[src/rtl/serial_addsub_seq.sv]
// serial_addsub_seq: word-serial add/subtract sequencer.
// One shared WIDTH-bit adder slice (invert-on-subtract plus a ripple-carry chain) processes a
// WIDTH*WORDS-bit operation one slice per cycle, LSB slice first, through a registered carry.
//
// Ports:
//   CLK     rising-edge clock
//   RESETN  asynchronous active-low reset
//   START   request pulse, sampled only in IDLE
//   SUB     0 = A+B, 1 = A-B, captured with the operands
//   A, B    N-bit operands, captured when START is accepted
//   BUSY    high in RUN and DONE
//   DONE    one-cycle pulse, result valid
//   O       N-bit result, holds until the next DONE
//   COUT    final carry; for subtraction 1 = no borrow (A >= B)
//   OVF     signed overflow (present only when SERIAL_ADDSUB_OVF_EN is defined)
//
// Optional feature macro: SERIAL_ADDSUB_OVF_EN
module serial_addsub_seq #(
    parameter int unsigned WIDTH = 2,
    parameter int unsigned WORDS = 4
) (
    input  logic                     CLK,
    input  logic                     RESETN,
    input  logic                     START,
    input  logic                     SUB,
    input  logic [WIDTH*WORDS-1:0]   A,
    input  logic [WIDTH*WORDS-1:0]   B,
    output logic                     BUSY,
    output logic                     DONE,
    output logic [WIDTH*WORDS-1:0]   O,
`ifdef SERIAL_ADDSUB_OVF_EN
    output logic                     COUT,
    output logic                     OVF
`else
    output logic                     COUT
`endif
);

    localparam int unsigned N    = WIDTH * WORDS;
    localparam int unsigned IdxW = (WORDS > 1) ? $clog2(WORDS) : 1;
    localparam logic [IdxW-1:0] LastIdx = IdxW'(WORDS - 1);

    typedef enum logic [1:0] {StIdle, StRun, StDone} state_t;

    state_t            state_q, state_d;
    logic [N-1:0]      a_q, a_d, b_q, b_d;
    logic              sub_q, sub_d;
    logic              carry_q, carry_d;
    logic [IdxW-1:0]   idx_q, idx_d;
    logic [N-1:0]      res_q, res_d;
    logic [N-1:0]      o_q, o_d;
    logic              cout_q, cout_d;

    logic [WIDTH-1:0]  slice_a, slice_b, slice_sum;
    logic              slice_cout;
`ifdef SERIAL_ADDSUB_OVF_EN
    logic              ovf_q, ovf_d;
    logic              slice_msb_cin;
`endif

    // Shared adder slice: operand B inverted for subtraction, carry-in seeded with SUB on accept.
    always_comb begin
        logic c;
        slice_a   = a_q[idx_q*WIDTH +: WIDTH];
        slice_b   = b_q[idx_q*WIDTH +: WIDTH] ^ {WIDTH{sub_q}};
        slice_sum = '0;
        c         = carry_q;
`ifdef SERIAL_ADDSUB_OVF_EN
        slice_msb_cin = 1'b0;
`endif
        for (int i = 0; i < WIDTH; i++) begin
`ifdef SERIAL_ADDSUB_OVF_EN
            if (i == WIDTH - 1) slice_msb_cin = c;
`endif
            slice_sum[i] = slice_a[i] ^ slice_b[i] ^ c;
            c = (slice_a[i] & slice_b[i]) | (slice_a[i] & c) | (slice_b[i] & c);
        end
        slice_cout = c;
    end

    always_comb begin
        state_d = state_q;
        a_d     = a_q;
        b_d     = b_q;
        sub_d   = sub_q;
        carry_d = carry_q;
        idx_d   = idx_q;
        res_d   = res_q;
        o_d     = o_q;
        cout_d  = cout_q;
`ifdef SERIAL_ADDSUB_OVF_EN
        ovf_d   = ovf_q;
`endif
        unique case (state_q)
            StIdle: begin
                if (START) begin
                    a_d     = A;
                    b_d     = B;
                    sub_d   = SUB;
                    carry_d = SUB;
                    idx_d   = '0;
                    state_d = StRun;
                end
            end
            StRun: begin
                res_d[idx_q*WIDTH +: WIDTH] = slice_sum;
                carry_d = slice_cout;
                if (idx_q == LastIdx) begin
                    // res_d already holds the final slice here.
                    o_d     = res_d;
                    cout_d  = slice_cout;
`ifdef SERIAL_ADDSUB_OVF_EN
                    ovf_d   = slice_msb_cin ^ slice_cout;
`endif
                    state_d = StDone;
                end else begin
                    idx_d = idx_q + IdxW'(1);
                end
            end
            StDone: state_d = StIdle;
            default: state_d = StIdle;
        endcase
    end

    always_ff @(posedge CLK or negedge RESETN) begin
        if (!RESETN) begin
            state_q <= StIdle;
            a_q     <= '0;
            b_q     <= '0;
            sub_q   <= 1'b0;
            carry_q <= 1'b0;
            idx_q   <= '0;
            res_q   <= '0;
            o_q     <= '0;
            cout_q  <= 1'b0;
`ifdef SERIAL_ADDSUB_OVF_EN
            ovf_q   <= 1'b0;
`endif
        end else begin
            state_q <= state_d;
            a_q     <= a_d;
            b_q     <= b_d;
            sub_q   <= sub_d;
            carry_q <= carry_d;
            idx_q   <= idx_d;
            res_q   <= res_d;
            o_q     <= o_d;
            cout_q  <= cout_d;
`ifdef SERIAL_ADDSUB_OVF_EN
            ovf_q   <= ovf_d;
`endif
        end
    end

    assign BUSY = (state_q != StIdle);
    assign DONE = (state_q == StDone);
    assign O    = o_q;
    assign COUT = cout_q;
`ifdef SERIAL_ADDSUB_OVF_EN
    assign OVF  = ovf_q;
`endif

endmodule
[config.mk]
export PLATFORM = ihp-sg13g2
export DESIGN_NAME = serial_addsub_seq
export DESIGN_NICKNAME = d
export VERILOG_FILES = /design/src/rtl/serial_addsub_seq.sv
export SDC_FILE = /design/constraint.sdc
export NUM_CORES = 1
export LEC_CHECK = 0
export BUFFER_PORTS_ARGS = -buffer_cell sg13g2_buf_2
export CORE_MARGIN = 24
export CORE_UTILIZATION = 40
export CTS_CLUSTER_SIZE = 5
export DETAILED_ROUTE_END_ITERATION = 10
export PLACE_DENSITY = 0.72
export SKIP_CTS_REPAIR_TIMING = 1
export SLEW_MARGIN = 20
export SYNTH_ARGS = -nofsm -noshare
export SYNTH_HDL_FRONTEND = slang
export SYNTH_SLANG_ARGS = --single-unit
[constraint.sdc]
create_clock -name CLK -period 1.2 [get_ports CLK]
set_clock_uncertainty 0.05 [all_clocks]
set_input_delay 0 -clock CLK [delete_from_list [all_inputs] [get_ports CLK]]
set_output_delay 0 -clock CLK [all_outputs]
set_load 0.02 [all_outputs]
==> Implementation_results.wiki, run 1 <==
{| class="wikitable"
! Metric !! Value
|-
| Length in cells of the worst reg-to-reg path || 8
|-
| Number of max-cap violations || 0
|-
| Clock latency at the later pin of the worst-skew pair || 0.22 ns
|-
| Largest delay contributor family on the critical path || multiplexers
|-
| Ratio of routed vias to standard cells || 5.63
|-
| X dimension of the die || 136 um
|-
| Dpl ws || -0.0945 ns
|-
| Clk Tree Root Cell || sg13g2_buf_4
|-
| Beginning of the worst register-to-register path || idx_q[0]$_DFFE_PN0P_
|-
| Synthesis-stage register bit count || 37
|-
| Worst Setup Slack, final || -0.118 ns
|-
| Class of the tightest hold or removal check || reg2reg
|-
| Highest clock rate || 759 MHz
|-
| Most common library cell in the layout ignoring fill and taps || sg13g2_dfrbpq_1
|-
| Routed WL || 5520 um
|-
| Mapped Nets || 150
|-
| Min cycle time layout || 1.32 ns
|-
| Final slew viol count || 0
|-
| Iteration-0 DRC Markers || 33
|-
| Number of buffers added on ports || 30
|-
| Hold Path Cell Cnt || 2
|-
| Growth of design area from synthesis to finish || 28.5%
|-
| Path type of the worst setup path || reg2reg
|-
| TritonCTS Sinks || 37
|-
| Required time at the worst-slack endpoint || 1.25 ns
|-
| Standard-cell row count || 22
|-
| Maximum number of buffers from clock root to sink || 2
|-
| Antenna fix cells || 0
|-
| Final Core Density || 0.547
|-
| I/O pins || 31
|-
| Slew HR || 0.893
|-
| Die extent in y || 136 um
|-
| Cell with the largest stage delay on the worst path || sg13g2_mux4_1
|-
| Flip-flop cell with the highest count after synthesis || sg13g2_dfrbpq_1
|-
| Placeable core area || 7300 um2
|-
| Wire length of the first global-routing pass || 8170 um
|-
| Taps Inserted || 0
|-
| Worst endpoint data arrival time || 1.37 ns
|-
| Count of mapped cells out of synthesis || 130
|-
| Maximum number of pins on one net before global-route repair || 9
|-
| Flop-to-flop setup slack || -0.12 ns
|-
| Syn avg cell area || 23.9 um2
|-
| Number of endpoints with negative hold slack in the final report || 0
|-
| Count of cell types in the netlist || 22
|-
| Clock tree from TritonCTS || done
|-
| Via count of the first global-routing pass || 1,223
|-
| Portion of synthesized cell area occupied by the leading cell type || 0.583
|-
| Fraction of the yosys area taken by sequential cells || 0.583
|-
| Synthesis warning total || 1
|-
| Most area-consuming cells after synthesis || sg13g2_dfrbpq_1 (58%), sg13g2_mux2_1 (19%), sg13g2_mux4_1 (4.9%)
|-
| Final-report setup violation count || 10
|-
| H-Tree Depth || 3
|-
| Fraction of layout instances using a drive strength above 1 || 0.231
|-
| Launch instance of the worst min-delay path || O[6]$_DFFE_PN0P_
|-
| Routability congestion estimate from global placement || 0.548
|-
| Setup crit start kind || flop
|-
| Failing checks || setup timing
|-
| Global route overflow || 0
|-
| Antenna violations before repair || 0
|-
| Worst path cell trace || buf_2 > buf_8 > mux4_1 > nor3_1 > a21oi_1 > a22oi_1 > a21oi_2 > mux2_1
|-
| Unrepaired setup endpoints after global routing || true
|-
| Slew at the pin closest to its max-slew limit || 0.269 ns
|-
| Average wire per standard cell || 26.0 um
|-
| Net total in the final layout || 227
|-
| RR Endpoint || carry_q$_DFFE_PN0P_
|-
| DRC violation count after routing || 0
|-
| Most used cells in the layout excluding fill and tap cells || sg13g2_dfrbpq_1 (36), sg13g2_mux2_1 (33), sg13g2_buf_2 (33)
|-
| Area leader, netlist || sg13g2_dfrbpq_1
|-
| Final critical-path share of the clock period || 1.10
|-
| Worst path bufs/invs || 2
|-
| Total number of vias || 1,194
|-
| Clock slew seen by the registers of the worst setup and hold paths || 0.04 ns
|-
| Placed wire-length estimate || 4250 um
|-
| Top fanout value on the critical path || 7
|-
| Total global-route track usage || 0.0417
|-
| Synth Cell Area || 3110 um2
|-
| DIE AREA || 18,500 um2
|-
| Detail Route Antenna Nets || 0
|-
| First-pass DRT Iterations || 4
|-
| Number of max-fanout violations in the final report || 0
|-
| Initial core utilization || 0.426
|-
| Status || complete, but fails checks
|-
| Crit path capture type || flop
|-
| Hold endpoint || O[6]$_DFFE_PN0P_
|-
| Max stage delay on crit path || 0.31 ns
|-
| Clock buffers created by TritonCTS || 9
|}
routing by layer:
metal,vias up,wire [um],track usage
Metal5,-,0,0
Metal4,0,85,0
Metal3,13,2260,0.0663
Metal2,529,3180,0.105
Metal1,652,-,-
cells in the mapped netlist, types with 2 or more instances:
| cell type | number |
|---|---|
| sg13g2_dfrbpq_1 | 37 |
| sg13g2_mux2_1 | 33 |
| sg13g2_inv_1 | 8 |
| sg13g2_nor2_1 | 7 |
| sg13g2_o21ai_1 | 7 |
| sg13g2_nor3_1 | 6 |
| sg13g2_a21oi_1 | 5 |
| sg13g2_mux4_1 | 4 |
| sg13g2_a22oi_1 | 3 |
| sg13g2_nor2b_1 | 3 |
| sg13g2_buf_1 | 2 |
| sg13g2_nand2b_1 | 2 |
| sg13g2_or2_1 | 2 |
| sg13g2_xnor2_1 | 2 |
| sg13g2_xor2_1 | 2 |
per-stage QoR:
step	TNS, ns	cell area, um2	hold WS (ns)	std cells
floorplan	-0.166	3110	0.0470	130
finish	-0.724	4000	0.253	212
global placement	-0.372	3470	0.142	174
global route	-1.44	4000	0.263	212
detailed placement	-0.596	3470	0.143	174
CTS	-0.670	3640	-0.0965	190
state kept, by name (all words and copies together), names as in the netlist:
register and flops:
a_q 8, res_q 6, b_q 8, state_q 2, O 8, sub_q 1, COUT 1, carry_q 1
idx_q 2
worst register-to-register path: cells and delay by family, from the launching register on:
kind | cells | stage delay (ns)
compound gates | 3 | 0.21
mux | 2 | 0.42
simple gates | 1 | 0.14
buf+inv | 2 | 0.16
flops | 1 | 0.22
final cells by class:
type	count	area [um2]
Fill cell	379	3310
Sequential cell	37	1810
Multi-Input combinational cell	80	1170
Timing Repair Buffer	71	787
Clock buffer	13	160
Inverter	8	43.5
Clock inverter	3	16.3
worst max path at each step:
stage	from	endpoint	slack, ns	cells after the start
2_1_floorplan	idx_q[0]$_DFFE_PN0P_	O[7]$_DFFE_PN0P_	-0.04	7
3_3_place_gp	idx_q[0]$_DFFE_PN0P_	res_q[1]$_DFFE_PN0P_	-0.09	6
3_5_place_dp	idx_q[0]$_DFFE_PN0P_	O[7]$_DFFE_PN0P_	-0.09	6
4_1_cts	idx_q[0]$_DFFE_PN0P_	res_q[1]$_DFFE_PN0P_	-0.11	6
5_1_grt	idx_q[0]$_DFFE_PN0P_	res_q[1]$_DFFE_PN0P_	-0.17	6
6_report	idx_q[0]$_DFFE_PN0P_	carry_q$_DFFE_PN0P_	-0.12	8
logic make-up after synthesis:
| kind of cell | synth area share |
|---|---|
| simple gates | 0.0636 |
| buf+inv | 0.0438 |
| flops | 0.583 |
| mux | 0.242 |
| xor+xnor | 0.0187 |
| compound gates | 0.0496 |
Power of run 1 is not shown: default switching activity piles up to over one toggle a cycle in this logic, so the estimate is an artifact.
==> run 2: changes to the inputs <==
--- a/config.mk
+++ b/config.mk
@@ -7,10 +7,10 @@
 export LEC_CHECK = 0
 export BUFFER_PORTS_ARGS = -buffer_cell sg13g2_buf_2
 export CORE_MARGIN = 24
-export CORE_UTILIZATION = 40
+export CORE_UTILIZATION = 37
 export CTS_CLUSTER_SIZE = 5
 export DETAILED_ROUTE_END_ITERATION = 10
-export PLACE_DENSITY = 0.72
+export PLACE_DENSITY = 0.68
 export SKIP_CTS_REPAIR_TIMING = 1
 export SLEW_MARGIN = 20
 export SYNTH_ARGS = -nofsm -noshare
==> Implementation_results.wiki, run 2 (synthesized netlist as in run 1, its figures left out) <==
{| class="wikitable"
! Metric !! Value
|-
| Post-route insts no fill || 216 (was 212)
|-
| Final slew viol count || 0 (unchanged)
|-
| DRC violation count after routing || 0 (unchanged)
|-
| Clock buffers created by TritonCTS || 9 (unchanged)
|-
| Placed insts || 177 (was 174)
|-
| Failing checks || setup timing (unchanged)
|-
| Status || complete, but fails checks (unchanged)
|-
| Fraction of layout instances using a drive strength above 1 || 0.222 (was 0.231)
|-
| Total number of vias || 1,234 (was 1,194)
|-
| Die extent in y || 140 um (was 136 um)
|-
| Area taken by flip-flops and latches || 1810 um2 (unchanged)
|-
| Growth of design area from synthesis to finish || 29.0% (was 28.5%)
|-
| Length in cells of the worst reg-to-reg path || 8 (unchanged)
|-
| Total global-route track usage || 0.0386 (was 0.0417)
|-
| Min cycle time layout || 1.33 ns (was 1.32 ns)
|-
| Max stage delay on crit path || 0.29 ns (was 0.31 ns)
|-
| Highest clock rate || 753 MHz (was 759 MHz)
|-
| Ratio of routed vias to standard cells || 5.71 (was 5.63)
|-
| Unrepaired setup endpoints after global routing || true (unchanged)
|-
| Final TNS setup || -0.566 ns (was -0.724 ns)
|-
| Routed WL || 5480 um (was 5520 um)
|-
| Wire length of the first global-routing pass || 7970 um (was 8170 um)
|-
| Number of max-fanout violations in the final report || 0 (unchanged)
|-
| Average wire per standard cell || 25.4 um (was 26.0 um)
|-
| Beginning of the worst register-to-register path || idx_q[0]$_DFFE_PN0P_ (unchanged)
|-
| Detail Route Antenna Nets || 0 (unchanged)
|-
| Clk Tree Root Cell || sg13g2_buf_4 (unchanged)
|-
| Final critical-path share of the clock period || 1.11 (was 1.10)
|-
| Antenna violations before repair || 0 (unchanged)
|-
| Setup crit start kind || flop (unchanged)
|-
| Number of endpoints with negative hold slack in the final report || 0 (unchanged)
|-
| Crit path capture type || flop (unchanged)
|-
| Maximum number of buffers from clock root to sink || 2 (unchanged)
|-
| Clock slew seen by the registers of the worst setup and hold paths || 0.04 ns (about the same)
|-
| Standard-cell row count || 23 (was 22)
|-
| DIE AREA || 19,500 um2 (was 18,500 um2)
|-
| TritonCTS Sinks || 37 (unchanged)
|-
| Slew HR || 0.898 (was 0.893)
|-
| Wire length on Metal3 || 2220 um (was 2260 um)
|-
| Required time at the worst-slack endpoint || 1.25 ns (about the same)
|-
| Worst Setup Slack, final || -0.128 ns (was -0.118 ns)
|-
| Class of the tightest hold or removal check || in2reg (was reg2reg)
|-
| Placed wire-length estimate || 4220 um (was 4250 um)
|-
| Largest delay contributor family on the critical path || multiplexers (unchanged)
|-
| RR Endpoint || carry_q$_DFFE_PN0P_ (unchanged)
|-
| Setup crit end || carry_q$_DFFE_PN0P_ (unchanged)
|-
| Number of filler cells placed in the layout || 442 (was 379)
|-
| Slew at the pin closest to its max-slew limit || 0.256 ns (was 0.269 ns)
|-
| Startpoint of the worst setup timing path || idx_q[0]$_DFFE_PN0P_ (unchanged)
|-
| Global route overflow || 0 (unchanged)
|-
| Worst path bufs/invs || 2 (unchanged)
|-
| Clock latency at the later pin of the worst-skew pair || 0.23 ns (was 0.22 ns)
|-
| X dimension of the die || 140 um (was 136 um)
|-
| Routability congestion estimate from global placement || 0.490 (was 0.548)
|-
| Clock tree from TritonCTS || done (unchanged)
|-
| Number of buffers added on ports || 30 (unchanged)
|-
| Initial core utilization || 0.390 (was 0.426)
|-
| Final-report setup violation count || 8 (was 10)
|-
| Worst endpoint data arrival time || 1.38 ns (was 1.37 ns)
|-
| Number of max-cap violations || 0 (unchanged)
|-
| H-Tree Depth || 3 (unchanged)
|-
| Net total in the final layout || 231 (was 227)
|-
| Antenna fix cells || 0 (unchanged)
|-
| Top fanout value on the critical path || 6 (was 7)
|-
| Maximum number of pins on one net before global-route repair || 9 (unchanged)
|-
| Most common library cell in the layout ignoring fill and taps || sg13g2_dfrbpq_1 (unchanged)
|-
| Placeable core area || 7970 um2 (was 7300 um2)
|-
| Worst path cell trace || buf_8 > mux4_1 > buf_1 > o21ai_1 > a21oi_1 > a22oi_1 > a21oi_2 > mux2_1 (was buf_2 > buf_8 > mux4_1 > nor3_1 > a21oi_1 > a22oi_1 > a21oi_2 > mux2_1)
|-
| Cell with the largest stage delay on the worst path || sg13g2_mux4_1 (unchanged)
|-
| Area of combinational cells with multiple inputs || 1180 um2 (was 1170 um2)
|-
| Path type of the worst setup path || reg2reg (unchanged)
|-
| First-pass DRT Iterations || 4 (unchanged)
|-
| Worst path depth || 8 (unchanged)
|-
| Via count of the first global-routing pass || 1,230 (was 1,223)
|-
| Wire length on Metal4 || 108 um (was 85 um)
|-
| Taps Inserted || 0 (unchanged)
|-
| Iteration-0 DRC Markers || 78 (was 33)
|-
| Most used cells in the layout excluding fill and tap cells || sg13g2_dfrbpq_1 (36), sg13g2_mux2_1 (33), sg13g2_buf_2 (32) (was sg13g2_dfrbpq_1 (36), sg13g2_mux2_1 (33), sg13g2_buf_2 (33))
|-
| Flop-to-flop setup slack || -0.13 ns (was -0.12 ns)
|-
| I/O pins || 31 (unchanged)
|-
| DRT Metal2 WL || 3140 um (was 3180 um)
|}
[run 2: cell types whose count changed in the layout (fill, tap and decap cells not counted), sizes merged]
cell	before	now
buf	65	69
[run 2: cell type report]
class,instances,area share
clock buffers,13,0.0398
clock inverters,3,0.00407
inverters,8,0.0109
multi-input cells,80,0.294
flip-flops and latches,37,0.452
repair buffers,75,0.199
[run 2: worst min path at each step]
| stage | startpoint | cells after the start | end | slack [ns] |
|---|---|---|---|---|
| final | SUB | 3 | carry_q$_DFFE_PN0P_ | 0.03 |
| after global routing | SUB | 3 | carry_q$_DFFE_PN0P_ | 0.004 |
| after CTS | B[3] | 2 | b_q[3]$_DFFE_PN0P_ | -0.10 |
| after detailed placement | B[3] | 2 | b_q[3]$_DFFE_PN0P_ | 0.14 |
| after global placement | A[1] | 2 | a_q[1]$_DFFE_PN0P_ | 0.14 |
| after floorplan | RESETN | 0 | COUT$_DFFE_PN0P_ | 0.05 |
[run 2: through the flow]
step                      hold slack, ns  utilization  area [um2]  setup slack [ns]
after floorplan                   0.0470            -        3110           -0.0415
after global placement             0.142        0.435        3470           -0.0472
after detailed placement           0.143        0.435        3470            -0.149
after CTS                         -0.101        0.458        3650            -0.164
after global routing             0.00375        0.503        4010            -0.199
final                             0.0308        0.503        4010            -0.128
[run 2: layer usage]
| metal | share of wire | global-route usage | vias to the layer above |
|---|---|---|---|
| Metal5 | 0.0024 | 0 | - |
| Metal2 | 0.57 | 0.0966 | 547 |
| Metal3 | 0.40 | 0.0618 | 23 |
| Metal1 | - | - | 662 |
| Metal4 | 0.020 | 0 | 2 |
[run 2: worst register-to-register path, delay by kind of cell, from the launching register on]
| family | cells | stage delay, ns |
|---|---|---|
| multiplexers | 2 | 0.41 |
| buffers and inverters | 2 | 0.21 |
| flip-flops | 1 | 0.23 |
| AO/OA/AOI/OAI | 4 | 0.32 |
Power of run 2 is left out for the same reason.
==> run 3: changes to the inputs <==
--- a/config.mk
+++ b/config.mk
@@ -11,6 +11,7 @@
 export CTS_CLUSTER_SIZE = 5
 export DETAILED_ROUTE_END_ITERATION = 10
 export PLACE_DENSITY = 0.68
+export RECOVER_POWER = 50
 export SKIP_CTS_REPAIR_TIMING = 1
 export SLEW_MARGIN = 20
 export SYNTH_ARGS = -nofsm -noshare
==> Implementation_results.wiki, run 3 (synthesized netlist as in run 1, its figures left out) <==
{| class="wikitable"
! Metric !! Value
|-
| Antenna violations before repair || 0 (unchanged)
|-
| Standard-cell row count || 23 (unchanged)
|-
| Post-layout instance area || 3990 um2 (was 4010 um2)
|-
| Post-route insts no fill || 216 (unchanged)
|-
| Taps Inserted || 0 (unchanged)
|-
| Die extent in y || 140 um (unchanged)
|-
| Growth of design area from synthesis to finish || 28.4% (was 29.0%)
|-
| Setup crit start kind || flop (unchanged)
|-
| Class of the tightest hold or removal check || in2reg (unchanged)
|-
| Clock buffers created by TritonCTS || 9 (unchanged)
|-
| Wire length of the first global-routing pass || 7970 um (unchanged)
|-
| Iteration-0 DRC Markers || 70 (was 78)
|-
| Global route overflow || 0 (unchanged)
|-
| Required time at the worst-slack endpoint || 1.25 ns (about the same)
|-
| DRC violation count after routing || 0 (unchanged)
|-
| Most used cells in the layout excluding fill and tap cells || sg13g2_dfrbpq_1 (36), sg13g2_buf_1 (36), sg13g2_mux2_1 (33) (was sg13g2_dfrbpq_1 (36), sg13g2_mux2_1 (33), sg13g2_buf_2 (32))
|-
| Worst Setup Slack, final || -0.129 ns (was -0.128 ns)
|-
| Clk Tree Root Cell || sg13g2_buf_4 (unchanged)
|-
| Placed wire-length estimate || 4220 um (unchanged)
|-
| Worst endpoint data arrival time || 1.38 ns (about the same)
|-
| H-Tree Depth || 3 (unchanged)
|-
| Final-report setup violation count || 8 (unchanged)
|-
| Ratio of routed vias to standard cells || 5.75 (was 5.71)
|-
| Placed insts || 177 (unchanged)
|-
| Number of max-fanout violations in the final report || 0 (unchanged)
|-
| Detail Route Antenna Nets || 0 (unchanged)
|-
| Routed WL || 5470 um (was 5480 um)
|-
| Number of max-cap violations || 0 (unchanged)
|-
| Min cycle time layout || 1.33 ns (about the same)
|-
| Maximum number of buffers from clock root to sink || 2 (unchanged)
|-
| DIE AREA || 19,500 um2 (unchanged)
|-
| Status || complete, but fails checks (unchanged)
|-
| Placeable core area || 7970 um2 (unchanged)
|-
| X dimension of the die || 140 um (unchanged)
|-
| Routability congestion estimate from global placement || 0.490 (unchanged)
|-
| Crit path capture type || flop (unchanged)
|-
| Fraction of layout instances using a drive strength above 1 || 0.176 (was 0.222)
|-
| I/O pins || 31 (unchanged)
|-
| Maximum number of pins on one net before global-route repair || 9 (unchanged)
|-
| Highest clock rate || 753 MHz (about the same)
|-
| Total number of vias || 1,241 (was 1,234)
|-
| Antenna fix cells || 0 (unchanged)
|-
| Average wire per standard cell || 25.3 um (was 25.4 um)
|-
| Slew HR || 0.898 (about the same)
|-
| Clock tree from TritonCTS || done (unchanged)
|-
| Via count of the first global-routing pass || 1,230 (unchanged)
|-
| TritonCTS Sinks || 37 (unchanged)
|-
| Total global-route track usage || 0.0386 (unchanged)
|-
| Unrepaired setup endpoints after global routing || true (unchanged)
|-
| Slew at the pin closest to its max-slew limit || 0.256 ns (about the same)
|-
| Path type of the worst setup path || reg2reg (unchanged)
|-
| Clock latency at the later pin of the worst-skew pair || 0.23 ns (about the same)
|-
| Final critical-path share of the clock period || 1.11 (about the same)
|-
| Final slew viol count || 0 (unchanged)
|-
| Clock slew seen by the registers of the worst setup and hold paths || 0.04 ns (about the same)
|-
| Net total in the final layout || 231 (unchanged)
|-
| Number of buffers added on ports || 30 (unchanged)
|-
| Number of endpoints with negative hold slack in the final report || 0 (unchanged)
|-
| Initial core utilization || 0.390 (unchanged)
|-
| Top fanout value on the critical path || 6 (unchanged)
|-
| Standard cell area after detailed placement || 3470 um2 (unchanged)
|-
| First-pass DRT Iterations || 4 (unchanged)
|-
| Failing checks || setup timing (unchanged)
|}
## run 3: cell types whose count changed in the layout (fill, tap and decap cells not counted)
| cell | previous run | this run |
|---|---|---|
| sg13g2_buf_2 | 32 | 22 |
| sg13g2_buf_1 | 26 | 36 |
## run 3: final cells by class
cell class / instances / area, um2
Sequential cell: 37 / 1810
Inverter: 8 / 43.5
Clock buffer: 13 / 160
Multi-Input combinational cell: 80 / 1180
Timing Repair Buffer: 75 / 780
Clock inverter: 3 / 16.3
Fill cell: 446 / 3980
## run 3: worst paths after layout
path	startpoint	to	slack, ns	cells past startpoint
setup reg to reg	idx_q[0]$_DFFE_PN0P_	carry_q$_DFFE_PN0P_	-0.13	8
hold reg to reg	O[6]$_DFFE_PN0P_	O[6]$_DFFE_PN0P_	0.25	2
setup / recovery	idx_q[0]$_DFFE_PN0P_	carry_q$_DFFE_PN0P_	-0.13	8
hold / removal	SUB	carry_q$_DFFE_PN0P_	0.03	3
max in group asynchronous	RESETN	b_q[5]$_DFFE_PN0P_	0.33	4
min in group asynchronous	RESETN	carry_q$_DFFE_PN0P_	0.38	2
## run 3: per-layer routing
layer,up-vias,part of all wire,wire length (um),GRT usage
Metal5,-,0.0024,13,0
Metal4,2,0.019,103,0
Metal3,21,0.40,2210,0.0618
Metal1,663,-,-,-
Metal2,555,0.57,3140,0.0966
## run 3: worst max-delay path, stage by stage (launching register included)
cell	delay, ns
sg13g2_dfrbpq_2	0.23
sg13g2_buf_8	0.10
sg13g2_mux4_1	0.29
sg13g2_buf_1	0.11
sg13g2_o21ai_1	0.04
sg13g2_a21oi_1	0.10
sg13g2_a22oi_1	0.12
sg13g2_a21oi_2	0.06
sg13g2_mux2_1	0.12
## run 3: metrics by stage
step / TNS, ns / setup WS (ns) / hold slack [ns] / util
floorplan: -0.166 / -0.0415 / 0.0470 / -
global placement: -0.131 / -0.0472 / 0.142 / 0.435
detailed placement: -0.838 / -0.149 / 0.143 / 0.435
CTS: -0.943 / -0.164 / -0.101 / 0.458
global route: -1.49 / -0.199 / 0.00375 / 0.501
finish: -0.572 / -0.129 / 0.0308 / 0.501
Power of run 3 is left out for the same reason.
